### config.mk
export PLATFORM = ihp-sg13g2
export DESIGN_NAME = run_controller
export DESIGN_NICKNAME = d
export VERILOG_FILES = /design/src/rtl/run_controller.sv
export SDC_FILE = /design/constraint.sdc
export NUM_CORES = 1
export LEC_CHECK = 0
export BUFFER_PORTS_ARGS = -buffer_cell sg13g2_buf_2
export CELL_PAD_IN_SITES_DETAIL_PLACEMENT = 1
export CELL_PAD_IN_SITES_GLOBAL_PLACEMENT = 1
export CORE_ASPECT_RATIO = 1.2
export CORE_MARGIN = 25
export CORE_UTILIZATION = 40
export DETAILED_ROUTE_END_ITERATION = 8
export PLACE_DENSITY = 0.74
export SLEW_MARGIN = 0
export SYNTH_ARGS = -nofsm -noshare
export SYNTH_HDL_FRONTEND = slang
export SYNTH_SLANG_ARGS = --single-unit
### constraint.sdc
create_clock -name clk -period 4.35 [get_ports clk]
set_clock_uncertainty 0.05 [all_clocks]
set_input_delay 0.435 -clock clk [delete_from_list [all_inputs] [get_ports clk]]
set_output_delay 0.435 -clock clk [all_outputs]
set_load 0.02 [all_outputs]
### src/rtl/run_controller.sv
// run_controller
//
// Sequences one run of a small cluster of processor cores:
//   IDLE  -> waits for start; latches mode/target/timeout and clears the
//            per-run counters.
//   RESET -> holds every core in reset for RST_CYCLES cycles.
//   RUN   -> enables the cores and counts cycles and retired instructions
//            until an end condition fires.
//   DONE  -> one-cycle completion pulse, then back to IDLE.
//
// Handshake: start is a level request that is only looked at in IDLE; one
// cycle with start=1 in IDLE is accepted, start in any other state is
// dropped. done is a one-cycle pulse with status/cycles/retired valid in
// that cycle; those values then hold until the next accepted start.
//
// Ports
//   clk, reset            clock, asynchronous active-high reset
//   start                 run request (IDLE only)
//   mode[1:0]             0 fixed cycles, 1 retired count, 2/3 until halt
//   target[CNT_W-1:0]     cycle or instruction target
//   timeout[CNT_W-1:0]    RUN cycle limit, 0 disables it
//   retire[N_CORES-1:0]   per-core instruction-retired strobe
//   halt[N_CORES-1:0]     per-core halt indication
//   abort                 synchronous run abort (RESET and RUN only)
//   core_reset_n          active-low reset to each core
//   core_en               core clock enable, high only in RUN
//   busy                  high in RESET, RUN and DONE
//   done                  completion pulse
//   status[1:0]           end cause: 00 target, 01 halt, 10 timeout, 11 abort
//   cycles, retired       RUN cycles / retired instructions of the run
//   dbg_state[1:0]        current FSM state (0 IDLE, 1 RESET, 2 RUN, 3 DONE)

module run_controller #(
    parameter int CNT_W      = 32,
    parameter int N_CORES    = 1,
    parameter int RST_CYCLES = 2
) (
    input  logic               clk,
    input  logic               reset,
    input  logic               start,
    input  logic [1:0]         mode,
    input  logic [CNT_W-1:0]   target,
    input  logic [CNT_W-1:0]   timeout,
    input  logic [N_CORES-1:0] retire,
    input  logic [N_CORES-1:0] halt,
    input  logic               abort,
    output logic [N_CORES-1:0] core_reset_n,
    output logic               core_en,
    output logic               busy,
    output logic               done,
    output logic [1:0]         status,
    output logic [CNT_W-1:0]   cycles,
    output logic [CNT_W-1:0]   retired,
    output logic [1:0]         dbg_state
);

    localparam logic [1:0] S_IDLE  = 2'd0;
    localparam logic [1:0] S_RESET = 2'd1;
    localparam logic [1:0] S_RUN   = 2'd2;
    localparam logic [1:0] S_DONE  = 2'd3;

    localparam logic [1:0] ST_TARGET  = 2'b00;
    localparam logic [1:0] ST_HALT    = 2'b01;
    localparam logic [1:0] ST_TIMEOUT = 2'b10;
    localparam logic [1:0] ST_ABORT   = 2'b11;

    localparam int             RCW      = (RST_CYCLES > 1) ? $clog2(RST_CYCLES) : 1;
    localparam logic [RCW-1:0] RST_LAST = RCW'(RST_CYCLES - 1);

    logic [1:0]         r_state;
    logic [1:0]         r_mode;
    logic [CNT_W-1:0]   r_target;
    logic [CNT_W-1:0]   r_timeout;
    logic [RCW-1:0]     r_rst_cnt;
    logic [CNT_W-1:0]   r_cycles;
    logic [CNT_W-1:0]   r_retired;
    logic [N_CORES-1:0] r_halt_sticky;
    logic [1:0]         r_status;
    // Set once the first run has left RESET; releases core reset in IDLE.
    logic               r_ran;

    logic [CNT_W:0]     w_pop;
    logic [CNT_W:0]     w_ret_sum;
    logic [CNT_W:0]     w_cyc_sum;
    logic [CNT_W-1:0]   w_retired_next;
    logic [CNT_W-1:0]   w_cycles_next;
    logic               w_halt_all;
    logic               w_target_hit;
    logic               w_timeout_hit;
    logic               w_end;
    logic [1:0]         w_end_status;

    // Popcount of retire, computed one bit wider than the counter so the
    // saturating add below can see the carry.
    always_comb begin
        w_pop = '0;
        for (int i = 0; i < N_CORES; i++) begin
            w_pop = w_pop + (CNT_W+1)'(retire[i]);
        end
    end

    assign w_ret_sum      = {1'b0, r_retired} + w_pop;
    assign w_retired_next = w_ret_sum[CNT_W] ? '1 : w_ret_sum[CNT_W-1:0];
    assign w_cyc_sum      = {1'b0, r_cycles} + (CNT_W+1)'(1);
    assign w_cycles_next  = w_cyc_sum[CNT_W] ? '1 : w_cyc_sum[CNT_W-1:0];

    // Halt includes this cycle's halt bits, not just the sticky history.
    assign w_halt_all    = &(r_halt_sticky | halt);
    assign w_timeout_hit = (r_timeout != '0) && (w_cycles_next == r_timeout);

    // Mode 3 is reserved and falls into the run-until-halt default.
    always_comb begin
        w_target_hit = 1'b0;
        case (r_mode)
            2'd0:    w_target_hit = (w_cycles_next == r_target);
            2'd1:    w_target_hit = (w_retired_next >= r_target);
            default: w_target_hit = 1'b0;
        endcase
    end

    // End-cause priority: abort > halt > target > timeout.
    always_comb begin
        w_end        = 1'b1;
        w_end_status = ST_TARGET;
        if (abort) begin
            w_end_status = ST_ABORT;
        end else if (w_halt_all) begin
            w_end_status = ST_HALT;
        end else if (w_target_hit) begin
            w_end_status = ST_TARGET;
        end else if (w_timeout_hit) begin
            w_end_status = ST_TIMEOUT;
        end else begin
            w_end = 1'b0;
        end
    end

    always_ff @(posedge clk or posedge reset) begin
        if (reset) begin
            r_state       <= S_IDLE;
            r_mode        <= '0;
            r_target      <= '0;
            r_timeout     <= '0;
            r_rst_cnt     <= '0;
            r_cycles      <= '0;
            r_retired     <= '0;
            r_halt_sticky <= '0;
            r_status      <= '0;
            r_ran         <= 1'b0;
        end else begin
            case (r_state)
                S_IDLE: begin
                    if (start) begin
                        r_state       <= S_RESET;
                        r_mode        <= mode;
                        r_target      <= target;
                        r_timeout     <= timeout;
                        r_rst_cnt     <= '0;
                        r_cycles      <= '0;
                        r_retired     <= '0;
                        r_halt_sticky <= '0;
                        r_status      <= ST_TARGET;
                    end
                end
                S_RESET: begin
                    if (abort) begin
                        r_state  <= S_DONE;
                        r_status <= ST_ABORT;
                        r_ran    <= 1'b1;
                    end else if (r_rst_cnt == RST_LAST) begin
                        r_ran <= 1'b1;
                        // A zero target in the counting modes is already met.
                        if (!r_mode[1] && (r_target == '0)) begin
                            r_state  <= S_DONE;
                            r_status <= ST_TARGET;
                        end else begin
                            r_state <= S_RUN;
                        end
                    end else begin
                        r_rst_cnt <= r_rst_cnt + RCW'(1);
                    end
                end
                S_RUN: begin
                    r_cycles      <= w_cycles_next;
                    r_retired     <= w_retired_next;
                    r_halt_sticky <= r_halt_sticky | halt;
                    if (w_end) begin
                        r_state  <= S_DONE;
                        r_status <= w_end_status;
                    end
                end
                default: begin
                    r_state <= S_IDLE;
                end
            endcase
        end
    end

    always_comb begin
        core_reset_n = '0;
        case (r_state)
            S_IDLE:  core_reset_n = r_ran ? '1 : '0;
            S_RESET: core_reset_n = '0;
            default: core_reset_n = '1;
        endcase
    end

    assign core_en   = (r_state == S_RUN);
    assign busy      = (r_state != S_IDLE);
    assign done      = (r_state == S_DONE);
    assign status    = r_status;
    assign cycles    = r_cycles;
    assign retired   = r_retired;
    assign dbg_state = r_state;

endmodule
# Word-level counts from Yosys, hierarchy flattened
# Index checks and enable logic that the tools add are counted.
[totals]
register_bits = 137
latch_bits = 0
ram_bits = 0
rom_bits = 0
in_bits = 72
out_inout_bits = 72
elab_cells = 79
memories = 0
[classes]
addsub = 3
multipliers = 0
div_mod_pow = 0
n_lt_le_gt_ge = 1
eq_ne = 11
shifts = 0
n_mux = 35
n_bitwise = 1
reduce_logical = 18
[ops]
columns = ["operator", "n"]
rows = [
  ["case mux 32 bit (2 select lines)", 2],
  ["two-way mux 32 bit", 3],
  ["equality test 32 bit", 2],
  ["adder 32 x 1 -> 33 bit", 1],
  ["adder 32 x 1 -> 33 bit (second input constant)", 1],
  [">= comparator 32 bit", 1],
  ["logical NOT 32 bit", 1],
  ["nonzero test 32 bit", 1],
  ["two-way mux 2 bit", 13],
  ["case mux 2 bit (3 select lines)", 2],
  ["two-way mux 1 bit", 11],
  ["case mux 1 bit (2 select lines)", 4],
  ["nonzero test 2 bit", 4],
  ["!= test 3 bit (second input constant)", 2],
  ["AND reduction 2 bit", 3],
  ["AND reduction 3 bit", 2],
  ["AND reduction 5 bit", 1],
  ["equality test 2 x 1 -> 1 bit (second input constant)", 2],
  ["equality test 2 bit (second input constant)", 2],
  ["logical NOT 2 bit", 2],
  ["!= test 2 bit (second input constant)", 2],
  ["nonzero test 3 bit", 1],
  ["logical AND 1 bit", 2],
  ["!= test 2 x 1 -> 1 bit (second input constant)", 1],
  ["3 further kinds", 3],
]

# Depth between registers and ports, before layout
# Gate-level depths: netlist of the first run.
[logic_depth]
ltp_word = 10
depth_mapped = 16
ltp_nobuf = 11

# Worst setup path before layout of the first run
# No wires, ideal clock.
[synth_path]
path_type = "input -> register"
start = "input port retire"
end = "register r_state[0] (netlist: dbg_state[0])"
setup_time_ps = 118
t_arrival_ps = 2193
required_time_ps = 4182
slack_ps = 1990
path_stages = 14
n_path_buf = 3
path_cell_list = "buf_4 and4_1 buf_8 nand4_1 buf_4 nor4_1 o21ai_1 a221oi_1 and3_1 and4_1 and4_1 a22oi_1 a221oi_1 a21o_1"
[synth_between]
elab_chain_len = 9
[synth_rtl]
columns = ["element", "line", "rtl"]
rows = [
  ["start, declared", "44", "input logic [N_CORES-1:0] retire,"],
  ["adder 32 x 1 -> 33 bit", "102", "assign w_ret_sum = {1'b0, r_retired} + w_pop;"],
  ["two-way mux 32 bit", "103", "assign w_retired_next = w_ret_sum[CNT_W] ? '1 : w_ret_sum[CNT_W-1:0];"],
  [">= comparator 32 bit", "116", "2'd1: w_target_hit = (w_retired_next >= r_target);"],
  ["case mux 1 bit (2 select lines)", "114", "case (r_mode)"],
  ["two-way mux 1 bit", "129", "end else if (w_target_hit) begin"],
  ["two-way mux 1 bit", "127", "end else if (w_halt_all) begin"],
  ["two-way mux 1 bit", "125", "if (abort) begin"],
  ["!= test 2 x 1 -> 1 bit (no source line)", "-", ""],
  ["AND reduction 3 bit (no source line)", "-", ""],
  ["end signal, assigned", "140", "r_state <= S_IDLE;"],
  ["end signal, assigned", "154", "r_state <= S_RESET;"],
  ["end signal, assigned", "167", "r_state <= S_DONE;"],
  ["end, declared", "70", "logic [1:0] r_state;"],
]
# Every way passes these cells.
# A chain may end at the register's enable or synchronous reset.

# Final worst setup path of the first run
[layout_path]
start = "register r_cycles[1] (netlist: cycles[1])"
end = "register r_state[0] (netlist: dbg_state[0])"
[layout_between]
elab_chain_len = 10
elab_cells_between_ends = 12
cone_classes = "1 x add/sub; 3 x eq/ne; 6 x mux; 2 x reduce/logical"
[layout_rtl]
columns = ["element", "line", "rtl"]
rows = [
  ["start, declared", "75", "logic [CNT_W-1:0] r_cycles;"],
  ["start signal, assigned", "184", "r_cycles <= w_cycles_next;"],
  ["adder 32 x 1 -> 33 bit (*)", "104", "assign w_cyc_sum = {1'b0, r_cycles} + (CNT_W+1)'(1);"],
  ["two-way mux 32 bit (*)", "105", "assign w_cycles_next = w_cyc_sum[CNT_W] ? '1 : w_cyc_sum[CNT_W-1:0];"],
  ["equality test 32 bit", "109", "assign w_timeout_hit = (r_timeout != '0) && (w_cycles_next == r_timeout);"],
  ["logical AND 1 bit", "109", ""],
  ["two-way mux 1 bit", "131", "end else if (w_timeout_hit) begin"],
  ["two-way mux 1 bit (*)", "129", ""],
  ["two-way mux 1 bit (*)", "127", ""],
  ["two-way mux 1 bit (*)", "125", ""],
  ["!= test 2 x 1 -> 1 bit (no source line) (*)", "-", ""],
  ["AND reduction 3 bit (no source line) (*)", "-", ""],
]
# Every way passes the cells marked *; elsewhere a longest branch is shown, timed or not.

==> impl_metrics.json, run 1 <==
{
  "first_iter_violations": 847,
  "drv_fanout": 1,
  "die_w_um": 253.4,
  "dieArea_mm2": 0.07455,
  "worst_setup_hold_path_clk_slew_ns": 0.03,
  "cellLeakagePower_uw": 1.627,
  "routed_via_density": 7.336,
  "slew_viol_final": 0,
  "metal3WireLength_um": 25280,
  "yosys_register_bits": 137,
  "grt_max_degree": 17,
  "clock-root-buffer": "sg13g2_buf_8",
  "metal2Wirelength_um": 31130,
  "number_of_antenna_violations_at_the_first_check_in_global_routing": 0,
  "worst_slew_pin_slew_ns": 0.8983,
  "metal4WireLength_um": 4912,
  "layout_common_cells": "170 x sg13g2_o21ai_1, 143 x sg13g2_buf_2, 137 x sg13g2_dfrbpq_1, 133 x sg13g2_buf_1, 114 x sg13g2_nand2_1",
  "post-route-drc-count": 0,
  "setup-tns-final_ns": 0,
  "violations_in_the_final_reports": "fanout limit",
  "slew_headroom_pct": 64.18,
  "crit_path_start_kind": "flip-flop",
  "mostFrequentLayoutCell": "sg13g2_o21ai_1",
  "core_region_area_mm2": 0.04900,
  "grt_setup_unrepaired": "no",
  "post-route-min-period_ns": 3.316,
  "cts.sinks": 137,
  "grt_overflow": 0,
  "highest_layer": "Metal5",
  "peakVddDrop_mv": 7.262,
  "timing.final.setup_violations": 0,
  "category_of_the_most_critical_setup_path": "reg2reg",
  "syn_inst": 1468,
  "route.vias.total": 11970,
  "cp.arrival_ns": 3.53,
  "postCtsSetupRepairBufs": 0,
  "seq_area_frac_synth_pct": 33.78,
  "worst_hold_slack_ns": 0.1623,
  "netlist_area_mm2": 0.01987,
  "cts_tree": "done",
  "post-dp-hpwl_um": 48990,
  "place.gp.congestion": 0.5251,
  "critPathCaptureType": "flip-flop",
  "n_fill_cell": 3557,
  "p_sw_share_pct": 30.80,
  "n_tap_cell": 0,
  "power_frac_seq_pct": 44.8,
  "grt_pass1_vias": 11830,
  "outcome": "finished, violations left",
  "internal_power_uw": 3912,
  "hp-class": "in2reg",
  "die_h_um": 294.1,
  "std_cell_rows": 64,
  "synthesis.nets": 1540,
  "share_comb_of_total_power_pct": 26.9,
  "power.clock.fraction_pct": 28.4,
  "layout-drive-gt1-share_pct": 12.75,
  "synthDistinctLibCells": 33,
  "tritoncts.num_buffers": 49,
  "finalPower_uw": 5655,
  "design.final.nets": 1697,
  "avgRoutedWirePerCell_um": 37.60,
  "timing.max_cap.violations": 0,
  "clock_tree.buffer_depth": 3,
  "power.switching_uw": 1742,
  "critPathRequiredTime_ns": 4.56,
  "hold_viol": 0,
  "cts-resized-gates": 0,
  "first_pass_iters": 5,
  "antenna_violating_nets_post_route": 0,
  "cts_htree_levels": 5,
  "synth.avg_cell_area_um2": 13.53,
  "numPortBuffers": 143,
  "synth_ff_type": "sg13g2_dfrbpq_1",
  "syn_to_final_growth_pct": 11.94,
  "ioPinCount": 144,
  "initial_utilization_pct": 40.54,
  "insertedDiodeCount": 0,
  "max_clock_freq_ghz": 0.3016,
  "pwr_density_cell_mw_per_mm2": 254.3,
  "total_of_warnings_raised_by_yosys": 1,
  "path_max_fanout": 8,
  "grt_first_pass_wirelength_um": 90350,
  "track_usage_pct": 10.64,
  "insertion_delay_ns": 0.38,
  "finalCritPeriodShare_pct": 76.22,
  "number_of_hold_buffers_added_after_cts": 0,
  "wl_um": 61370
}
==> critical path, stage by stage (launching register included) <==
cell             delay, ns
sg13g2_dfrbpq_1       0.18
sg13g2_buf_1          0.17
sg13g2_nand4_1        0.37
sg13g2_buf_1          0.22
sg13g2_buf_1          0.19
sg13g2_nor4_1         0.36
sg13g2_and3_1         0.29
sg13g2_a21oi_1        0.10
sg13g2_xor2_1         0.12
sg13g2_nor4_1         0.34
sg13g2_and4_1         0.23
sg13g2_and4_1         0.25
sg13g2_nor2_1         0.07
sg13g2_a221oi_1       0.14
sg13g2_a21o_1         0.10
==> flip-flops by register name, indices dropped and copies added, names as in the netlist, 2 cells and up <==
signal,cells
cycles,32
r_target,32
r_timeout,32
retired,32
dbg_state,2
r_mode,2
status,2
==> per-layer routing <==
metal   vias up  track usage (%)
Metal5        -                0
Metal4        6           0.8894
Metal3      579            15.39
Metal2     5763            27.79
Metal1     5624                -
==> power by group through the flow <==
stage          logic (µW)  clock network, µW  registers, µW
2_1_floorplan        1160                  0           2340
3_3_place_gp         1460                  0           2530
3_5_place_dp         1500                  0           2550
4_1_cts              1510               1620           2540
5_1_grt              1670               1690           2580
6_report             1520               1600           2530
==> stage by stage <==
stage	worst slack (ns)	instances	util, %	instance area (µm²)
after global routing	0.8169	1632	45.38	22240
after detailed placement	1.123	1574	42.21	20690
final	1.034	1632	45.38	22240
after CTS	1.120	1632	45.38	22240
after global placement	1.184	1574	42.21	20690
after floorplan	1.318	1468	-	19870
==> final timing paths <==
path | startpoint | endpoint | slack, ns | cells past startpoint
hold / removal | timeout[7] | r_timeout[7] | 0.16 | 3
hold reg to reg | r_ran | r_ran | 0.25 | 1
min in group asynchronous | reset | r_timeout[29] | 0.35 | 2
setup / recovery | cycles[1] | dbg_state[0] | 1.03 | 14
max in group asynchronous | reset | retired[27] | 2.92 | 6
setup reg to reg | cycles[1] | dbg_state[0] | 1.03 | 14
==> cell usage after synthesis, types with 47 or more instances <==
cell | count | area share (%)
sg13g2_dfrbpq_1 | 137 | 34
sg13g2_xnor2_1 | 47 | 3.4
sg13g2_nand3_1 | 56 | 2.6
sg13g2_nor4_1 | 48 | 2.6
sg13g2_buf_1 | 113 | 4.1
sg13g2_inv_1 | 91 | 2.5
sg13g2_a22oi_1 | 54 | 2.9
sg13g2_a21oi_1 | 88 | 4.0
sg13g2_nor3_1 | 50 | 2.3
sg13g2_mux2_1 | 58 | 5.3
sg13g2_nor2_1 | 79 | 2.9
sg13g2_nand4_1 | 52 | 2.8
sg13g2_o21ai_1 | 170 | 7.8
sg13g2_nand2_1 | 114 | 4.2
==> layout make-up <==
cell class / count / area, µm² / share of cell area (%)
multi-input cells: 1070 / 11220 / 50.44
inverters: 91 / 495.3 / 2.227
repair buffers: 276 / 2263 / 10.17
flip-flops and latches: 137 / 6711 / 30.18
clock inverters: 9 / 48.99 / 0.2203
clock buffers: 49 / 1504 / 6.763
==> cell families (layout without fill, tap and decap cells) <==
logic type | after synthesis | in the layout | share of synthesized area, %
AO/OA/AOI/OAI | 377 | 377 | 19.13
XOR/XNOR | 65 | 65 | 4.749
AND/OR/NAND/NOR | 570 | 570 | 27.27
buffers and inverters | 261 | 425 | 9.764
multiplexers | 58 | 58 | 5.297
flip-flops | 137 | 137 | 33.78
Note: power is estimated with default switching activity, not from simulation.
==> run 2: changes to the inputs <==
==> constraint.sdc (replaced) <==
create_clock -name clk -period 3.2 [get_ports clk]
set_clock_uncertainty 0.05 [all_clocks]
set_input_delay 0.32 -clock clk [delete_from_list [all_inputs] [get_ports clk]]
set_output_delay 0.32 -clock clk [all_outputs]
set_load 0.02 [all_outputs]
==> run 2 against run 1 <==
Effect of this change:
- the run still ends with fanout limit unresolved
- setup slack worse by 0.76 ns
- die area stayed put
- via count is 1.5% higher
- wire length is 1.0% higher
- power is 37% higher
- global-route usage hardly changed
- flip-flop and latch count stayed put
- largest cell class unchanged
- design area is 0.86% higher
- utilization is 0.39 points higher
- clock-buffer cell count stayed put
- first-iteration DRC count is 8.3% higher
- cell count is 1.4% higher
==> impl_metrics.json, run 2 (synthesis gave the netlist of run 1 again) <==
{
  "violations_in_the_final_reports": "fanout limit",
  "dieArea_mm2": 0.07455,
  "worst-r2r-setup-slack_ns": 0.28,
  "placedInstanceArea_mm2": 0.02087,
  "core_region_area_mm2": 0.04900,
  "first_iter_violations": 917,
  "timing.rr.start": "cycles[14]",
  "power.clock.fraction_pct": 28.3,
  "min_from": "target[15]",
  "peakVddDrop_mv": 6.435,
  "design.final.nets": 1720,
  "grt_first_pass_wirelength_um": 90790,
  "track_usage_pct": 10.69,
  "post-route-drc-count": 0,
  "path_max_fanout": 7,
  "syn_to_final_growth_pct": 12.89,
  "slew_viol_final": 0,
  "routed_via_density": 7.341,
  "layout-drive-gt1-share_pct": 12.99,
  "grt_max_degree": 17,
  "post-route-min-period_ns": 2.924,
  "first_pass_iters": 4,
  "setup-tns-final_ns": 0,
  "reg2reg_to": "dbg_state[0]",
  "hp-class": "in2reg",
  "critPathCaptureType": "flip-flop",
  "grt.busiest_layer": "Metal2",
  "cts-resized-gates": 0,
  "drv_fanout": 1,
  "internal_power_uw": 5320,
  "die_h_um": 294.1,
  "timing.max_cap.violations": 0,
  "placed_cell_count": 1596,
  "hold-path-cell-count": 3,
  "grt_setup_unrepaired": "no",
  "final_cell_count_no_fill": 1655,
  "n_fill_cell": 3532,
  "cellLeakagePower_uw": 1.619,
  "pwr_density_cell_mw_per_mm2": 344.5,
  "power.switching_uw": 2405,
  "metal4_usage_pct": 1.250,
  "initial_utilization_pct": 40.54,
  "whs_endpoint": "r_target[15]",
  "power_frac_seq_pct": 44.5,
  "hold_viol": 0,
  "worst_setup_hold_path_clk_slew_ns": 0.03,
  "cp.arrival_ns": 3.13,
  "insertion_delay_ns": 0.38,
  "critPathRequiredTime_ns": 3.41,
  "avgRoutedWirePerCell_um": 37.46,
  "grt_use_metal3_pct": 15.02,
  "timing.final.setup_violations": 0,
  "n_tap_cell": 0,
  "stdcell_area_mm2": 0.02243,
  "clock-root-buffer": "sg13g2_buf_8",
  "die_w_um": 253.4,
  "worst_slew_pin_slew_ns": 0.5487,
  "outcome": "finished, violations left",
  "gr-usage-metal2_pct": 28.11,
  "p_sw_share_pct": 31.12,
  "number_of_antenna_violations_at_the_first_check_in_global_routing": 0,
  "wl_um": 62000,
  "layout_common_cells": "170 x sg13g2_o21ai_1, 149 x sg13g2_buf_1, 148 x sg13g2_buf_2, 137 x sg13g2_dfrbpq_1, 114 x sg13g2_nand2_1",
  "max_clock_freq_ghz": 0.3420,
  "place.gp.congestion": 0.5455,
  "share_comb_of_total_power_pct": 27.2,
  "insertedDiodeCount": 0,
  "grt_overflow": 0,
  "cts_tree": "done",
  "category_of_the_most_critical_setup_path": "reg2reg",
  "numPortBuffers": 143,
  "worst-r2r-cell-count": 13,
  "slew_headroom_pct": 78.12,
  "cts_htree_levels": 5,
  "finalCritPeriodShare_pct": 91.37,
  "antenna_violating_nets_post_route": 0,
  "post-dp-hpwl_um": 49600,
  "route.vias.total": 12150,
  "tritoncts.num_buffers": 49,
  "grt_pass1_vias": 11800,
  "clock_tree.buffer_depth": 3,
  "cts.sinks": 137,
  "std_cell_rows": 64,
  "mostFrequentLayoutCell": "sg13g2_o21ai_1",
  "crit_path_start_kind": "flip-flop",
  "ioPinCount": 144
}
[run 2: changes by cell type in the layout (fill, tap and decap cells not counted), sizes merged]
cell  delta
buf     +23
[run 2: critical path: stages, from the launching register on]
cell	delay, ns
sg13g2_dfrbpq_1	0.26
sg13g2_nand4_1	0.28
sg13g2_nor4_2	0.46
sg13g2_buf_1	0.24
sg13g2_buf_1	0.12
sg13g2_and2_1	0.15
sg13g2_nor3_1	0.06
sg13g2_nor4_1	0.15
sg13g2_nand4_1	0.17
sg13g2_nor4_1	0.24
sg13g2_and4_1	0.22
sg13g2_a21oi_1	0.11
sg13g2_a221oi_1	0.20
sg13g2_a21o_1	0.10
[run 2: timing repair]
action                     in CTS  in global routing
hold buffers                    0                  0
setup endpoints to repair       0                  1
setup buffers                   0                  1
[run 2: how the worst max path moves through the flow]
stage | from | to | slack, ns | cells after the start
global route | cycles[14] | dbg_state[0] | 0.06 | 13
floorplan | reset | cycles[0] | 0.28 | 1
CTS | cycles[3] | dbg_state[0] | 0.22 | 12
detailed placement | retire | dbg_state[0] | 0.21 | 14
finish | cycles[14] | dbg_state[0] | 0.28 | 13
global placement | retire | dbg_state[0] | 0.29 | 14
[run 2: cell type report]
class,count,area (µm²),share of cell area (%)
multi-input combinational,1070,11220,50.01
sequential,137,6711,29.92
timing repair buffer,299,2453,10.94
clock buffer,49,1504,6.706
inverter,91,495.3,2.208
clock inverter,9,48.99,0.2184
[run 2: through the flow]
stage / utilization, % / setup slack (ns) / hold slack (ns) / total power, µW
final: 45.77 / 0.2763 / 0.05013 / 7726
after global routing: 45.77 / 0.06442 / 0.01860 / 8088
after CTS: 45.76 / 0.2214 / 0.02115 / 7721
after detailed placement: 42.59 / 0.2128 / 0.2427 / 5528
after global placement: 42.59 / 0.2882 / 0.2283 / 5456
after floorplan: - / 0.2830 / 0.2127 / 4754
[run 2: power by group through the flow]
| stage | sequential, µW | clock, µW | combinational (µW) |
|---|---|---|---|
| global placement | 3440 | 0 | 2010 |
| floorplan | 3180 | 0 | 1580 |
| finish | 3440 | 2190 | 2100 |
| global route | 3500 | 2280 | 2310 |
| CTS | 3440 | 2190 | 2090 |
| detailed placement | 3460 | 0 | 2070 |
[run 2: metal layers]
layer   up-vias  wire length [µm]
Metal5        -                78
Metal2     5856             31910
Metal4       12              5004
Metal1     5669                 -
Metal3      612             25000
==> run 3: changes to the inputs <==
==> constraint.sdc (replaced) <==
create_clock -name clk -period 3.5 [get_ports clk]
set_clock_uncertainty 0.05 [all_clocks]
set_input_delay 0.35 -clock clk [delete_from_list [all_inputs] [get_ports clk]]
set_output_delay 0.35 -clock clk [all_outputs]
set_load 0.02 [all_outputs]
==> run 3 against run 2 <==
Effect of this change:
- the run still ends with fanout limit unresolved
- via count shrank 2.0%
- combinational power shrank 9.5%
- register-to-register slack improved by 0.21 ns
- sequential power is 9.0% lower
- die area unchanged
- critical path type unchanged
==> impl_metrics.json, run 3 (synthesis gave the netlist of run 1 again) <==
{
  "outcome": "finished, violations left",
  "violations_in_the_final_reports": "fanout limit",
  "metal3WireLength_um": 24460,
  "tritoncts.num_buffers": 49,
  "track_usage_pct": 10.54,
  "internal_power_uw": 4864,
  "hold-path-cell-count": 3,
  "post-route-drc-count": 0,
  "cellLeakagePower_uw": 1.623,
  "insertedDiodeCount": 0,
  "grt_overflow": 0,
  "insertion_delay_ns": 0.39,
  "first_pass_iters": 5,
  "timing.critical_path.slowest_stage_cell": "sg13g2_nand4_1",
  "critPathCaptureType": "flip-flop",
  "dieArea_mm2": 0.07455,
  "worst_path_largest_cell_delay_ns": 0.40,
  "clock_tree.buffer_depth": 3,
  "category_of_the_most_critical_setup_path": "reg2reg",
  "layout-drive-gt1-share_pct": 12.90,
  "setup-tns-final_ns": 0,
  "first_iter_violations": 769,
  "timing.max_cap.violations": 0,
  "peakVddDrop_mv": 6.003,
  "p_sw_share_pct": 30.58,
  "max_clock_freq_ghz": 0.3321,
  "critPathRequiredTime_ns": 3.71,
  "pwr_density_cell_mw_per_mm2": 313.9,
  "layout_common_cells": "170 x sg13g2_o21ai_1, 147 x sg13g2_buf_2, 140 x sg13g2_buf_1, 137 x sg13g2_dfrbpq_1, 114 x sg13g2_nand2_1",
  "postCtsSetupRepairBufs": 0,
  "clock-root-buffer": "sg13g2_buf_8",
  "crit_path_start_kind": "flip-flop",
  "design.final.nets": 1708,
  "slew_headroom_pct": 74.99,
  "min_from": "target[15]",
  "std_cell_rows": 64,
  "route.vias.total": 11910,
  "critical_path.startpoint": "cycles[2]",
  "placedInstanceArea_mm2": 0.02077,
  "metal2Wirelength_um": 31300,
  "worst_hold_slack_ns": 0.07505,
  "grt_pass1_vias": 11680,
  "n_fill_cell": 3557,
  "number_of_antenna_violations_at_the_first_check_in_global_routing": 0,
  "path_max_fanout": 8,
  "metal4WireLength_um": 5030,
  "antenna_violating_nets_post_route": 0,
  "timing.rr.start": "cycles[2]",
  "reg2reg_to": "dbg_state[0]",
  "post-dp-hpwl_um": 49120,
  "power.switching_uw": 2143,
  "cts-resized-gates": 0,
  "cts_htree_levels": 5,
  "grt_setup_unrepaired": "no",
  "slew_viol_final": 0,
  "place.gp.congestion": 0.5166,
  "whs_endpoint": "r_target[15]",
  "layout.core_utilization_pct": 45.56,
  "worst_setup_hold_path_clk_slew_ns": 0.03,
  "number_of_hold_buffers_added_after_cts": 0,
  "worst-r2r-cell-count": 12,
  "grt_max_degree": 17,
  "highest_layer": "Metal4",
  "syn_to_final_growth_pct": 12.37,
  "multi_input_area_mm2": 0.01122,
  "power.clock.fraction_pct": 28.2,
  "routed_via_density": 7.250,
  "grt_first_pass_wirelength_um": 89650,
  "cts_tree": "done",
  "n_tap_cell": 0,
  "worst_slew_pin_slew_ns": 0.6271,
  "post-route-min-period_ns": 3.011,
  "stdcell_area_mm2": 0.02233,
  "timing.final.setup_violations": 0,
  "power_frac_seq_pct": 44.7,
  "finalPower_uw": 7009,
  "cts.sinks": 137,
  "ioPinCount": 144,
  "core_region_area_mm2": 0.04900,
  "die_w_um": 253.4,
  "avgRoutedWirePerCell_um": 37.00,
  "crit_path_cell_trace": "nand4_1 -> buf_1 -> nor4_2 -> xnor2_1 -> a21oi_2 -> nor4_2 -> and4_1 -> and4_1 -> and4_1 -> nor2_1 -> a221oi_1 -> a21o_1",
  "mostFrequentLayoutCell": "sg13g2_o21ai_1",
  "die_h_um": 294.1,
  "numPortBuffers": 143,
  "crit_path_frequent_cell": "sg13g2_and4_1",
  "wl_um": 60790,
  "finalCritPeriodShare_pct": 86.03,
  "initial_utilization_pct": 40.54,
  "share_comb_of_total_power_pct": 27.1,
  "drv_fanout": 1,
  "hp-class": "in2reg",
  "seq_area_mm2": 0.006711,
  "worst-r2r-setup-slack_ns": 0.49,
  "cp.arrival_ns": 3.22,
  "hold_viol": 0
}
## run 3: cell type report
cell class / count / share of cell area (%)
clock buffers: 49 / 6.737
clock inverters: 9 / 0.2194
inverters: 91 / 2.219
multi-input cells: 1070 / 50.24
flip-flops and latches: 137 / 30.06
repair buffers: 287 / 10.52
## run 3: worst max-delay path, delay by kind of cell (launching register included)
kind	cells	cell delay [ns]
XOR/XNOR	1	0.40
AO/OA/AOI/OAI	3	0.39
AND/OR/NAND/NOR	7	1.54
flip-flops	1	0.25
buffers and inverters	1	0.27
## run 3: worst max path at each step
stage / end / cells after the start
floorplan: cycles[0] / 1
global placement: dbg_state[0] / 11
detailed placement: dbg_state[0] / 12
CTS: dbg_state[0] / 12
global route: dbg_state[0] / 12
finish: dbg_state[0] / 12
## run 3: routing by layer
| layer | vias up | global-route usage (%) |
|---|---|---|
| Metal4 | 0 | 1.424 |
| Metal2 | 5697 | 27.36 |
| Metal3 | 581 | 14.94 |
| Metal1 | 5633 | - |
| Metal5 | - | 0 |
## run 3: metrics by stage
| step | cells | setup WS, ns |
|---|---|---|
| floorplan | 1468 | 0.5530 |
| global placement | 1585 | 0.6271 |
| detailed placement | 1585 | 0.5964 |
| CTS | 1643 | 0.5946 |
| global route | 1643 | 0.3470 |
| finish | 1643 | 0.4888 |
## run 3: power groups by stage
stage	Sequential, µW	Combinational, µW	Clock [µW]
floorplan	2910	1440	0
global route	3190	2090	2080
global placement	3140	1830	0
finish	3130	1900	1980
CTS	3140	1890	1990
detailed placement	3160	1880	0
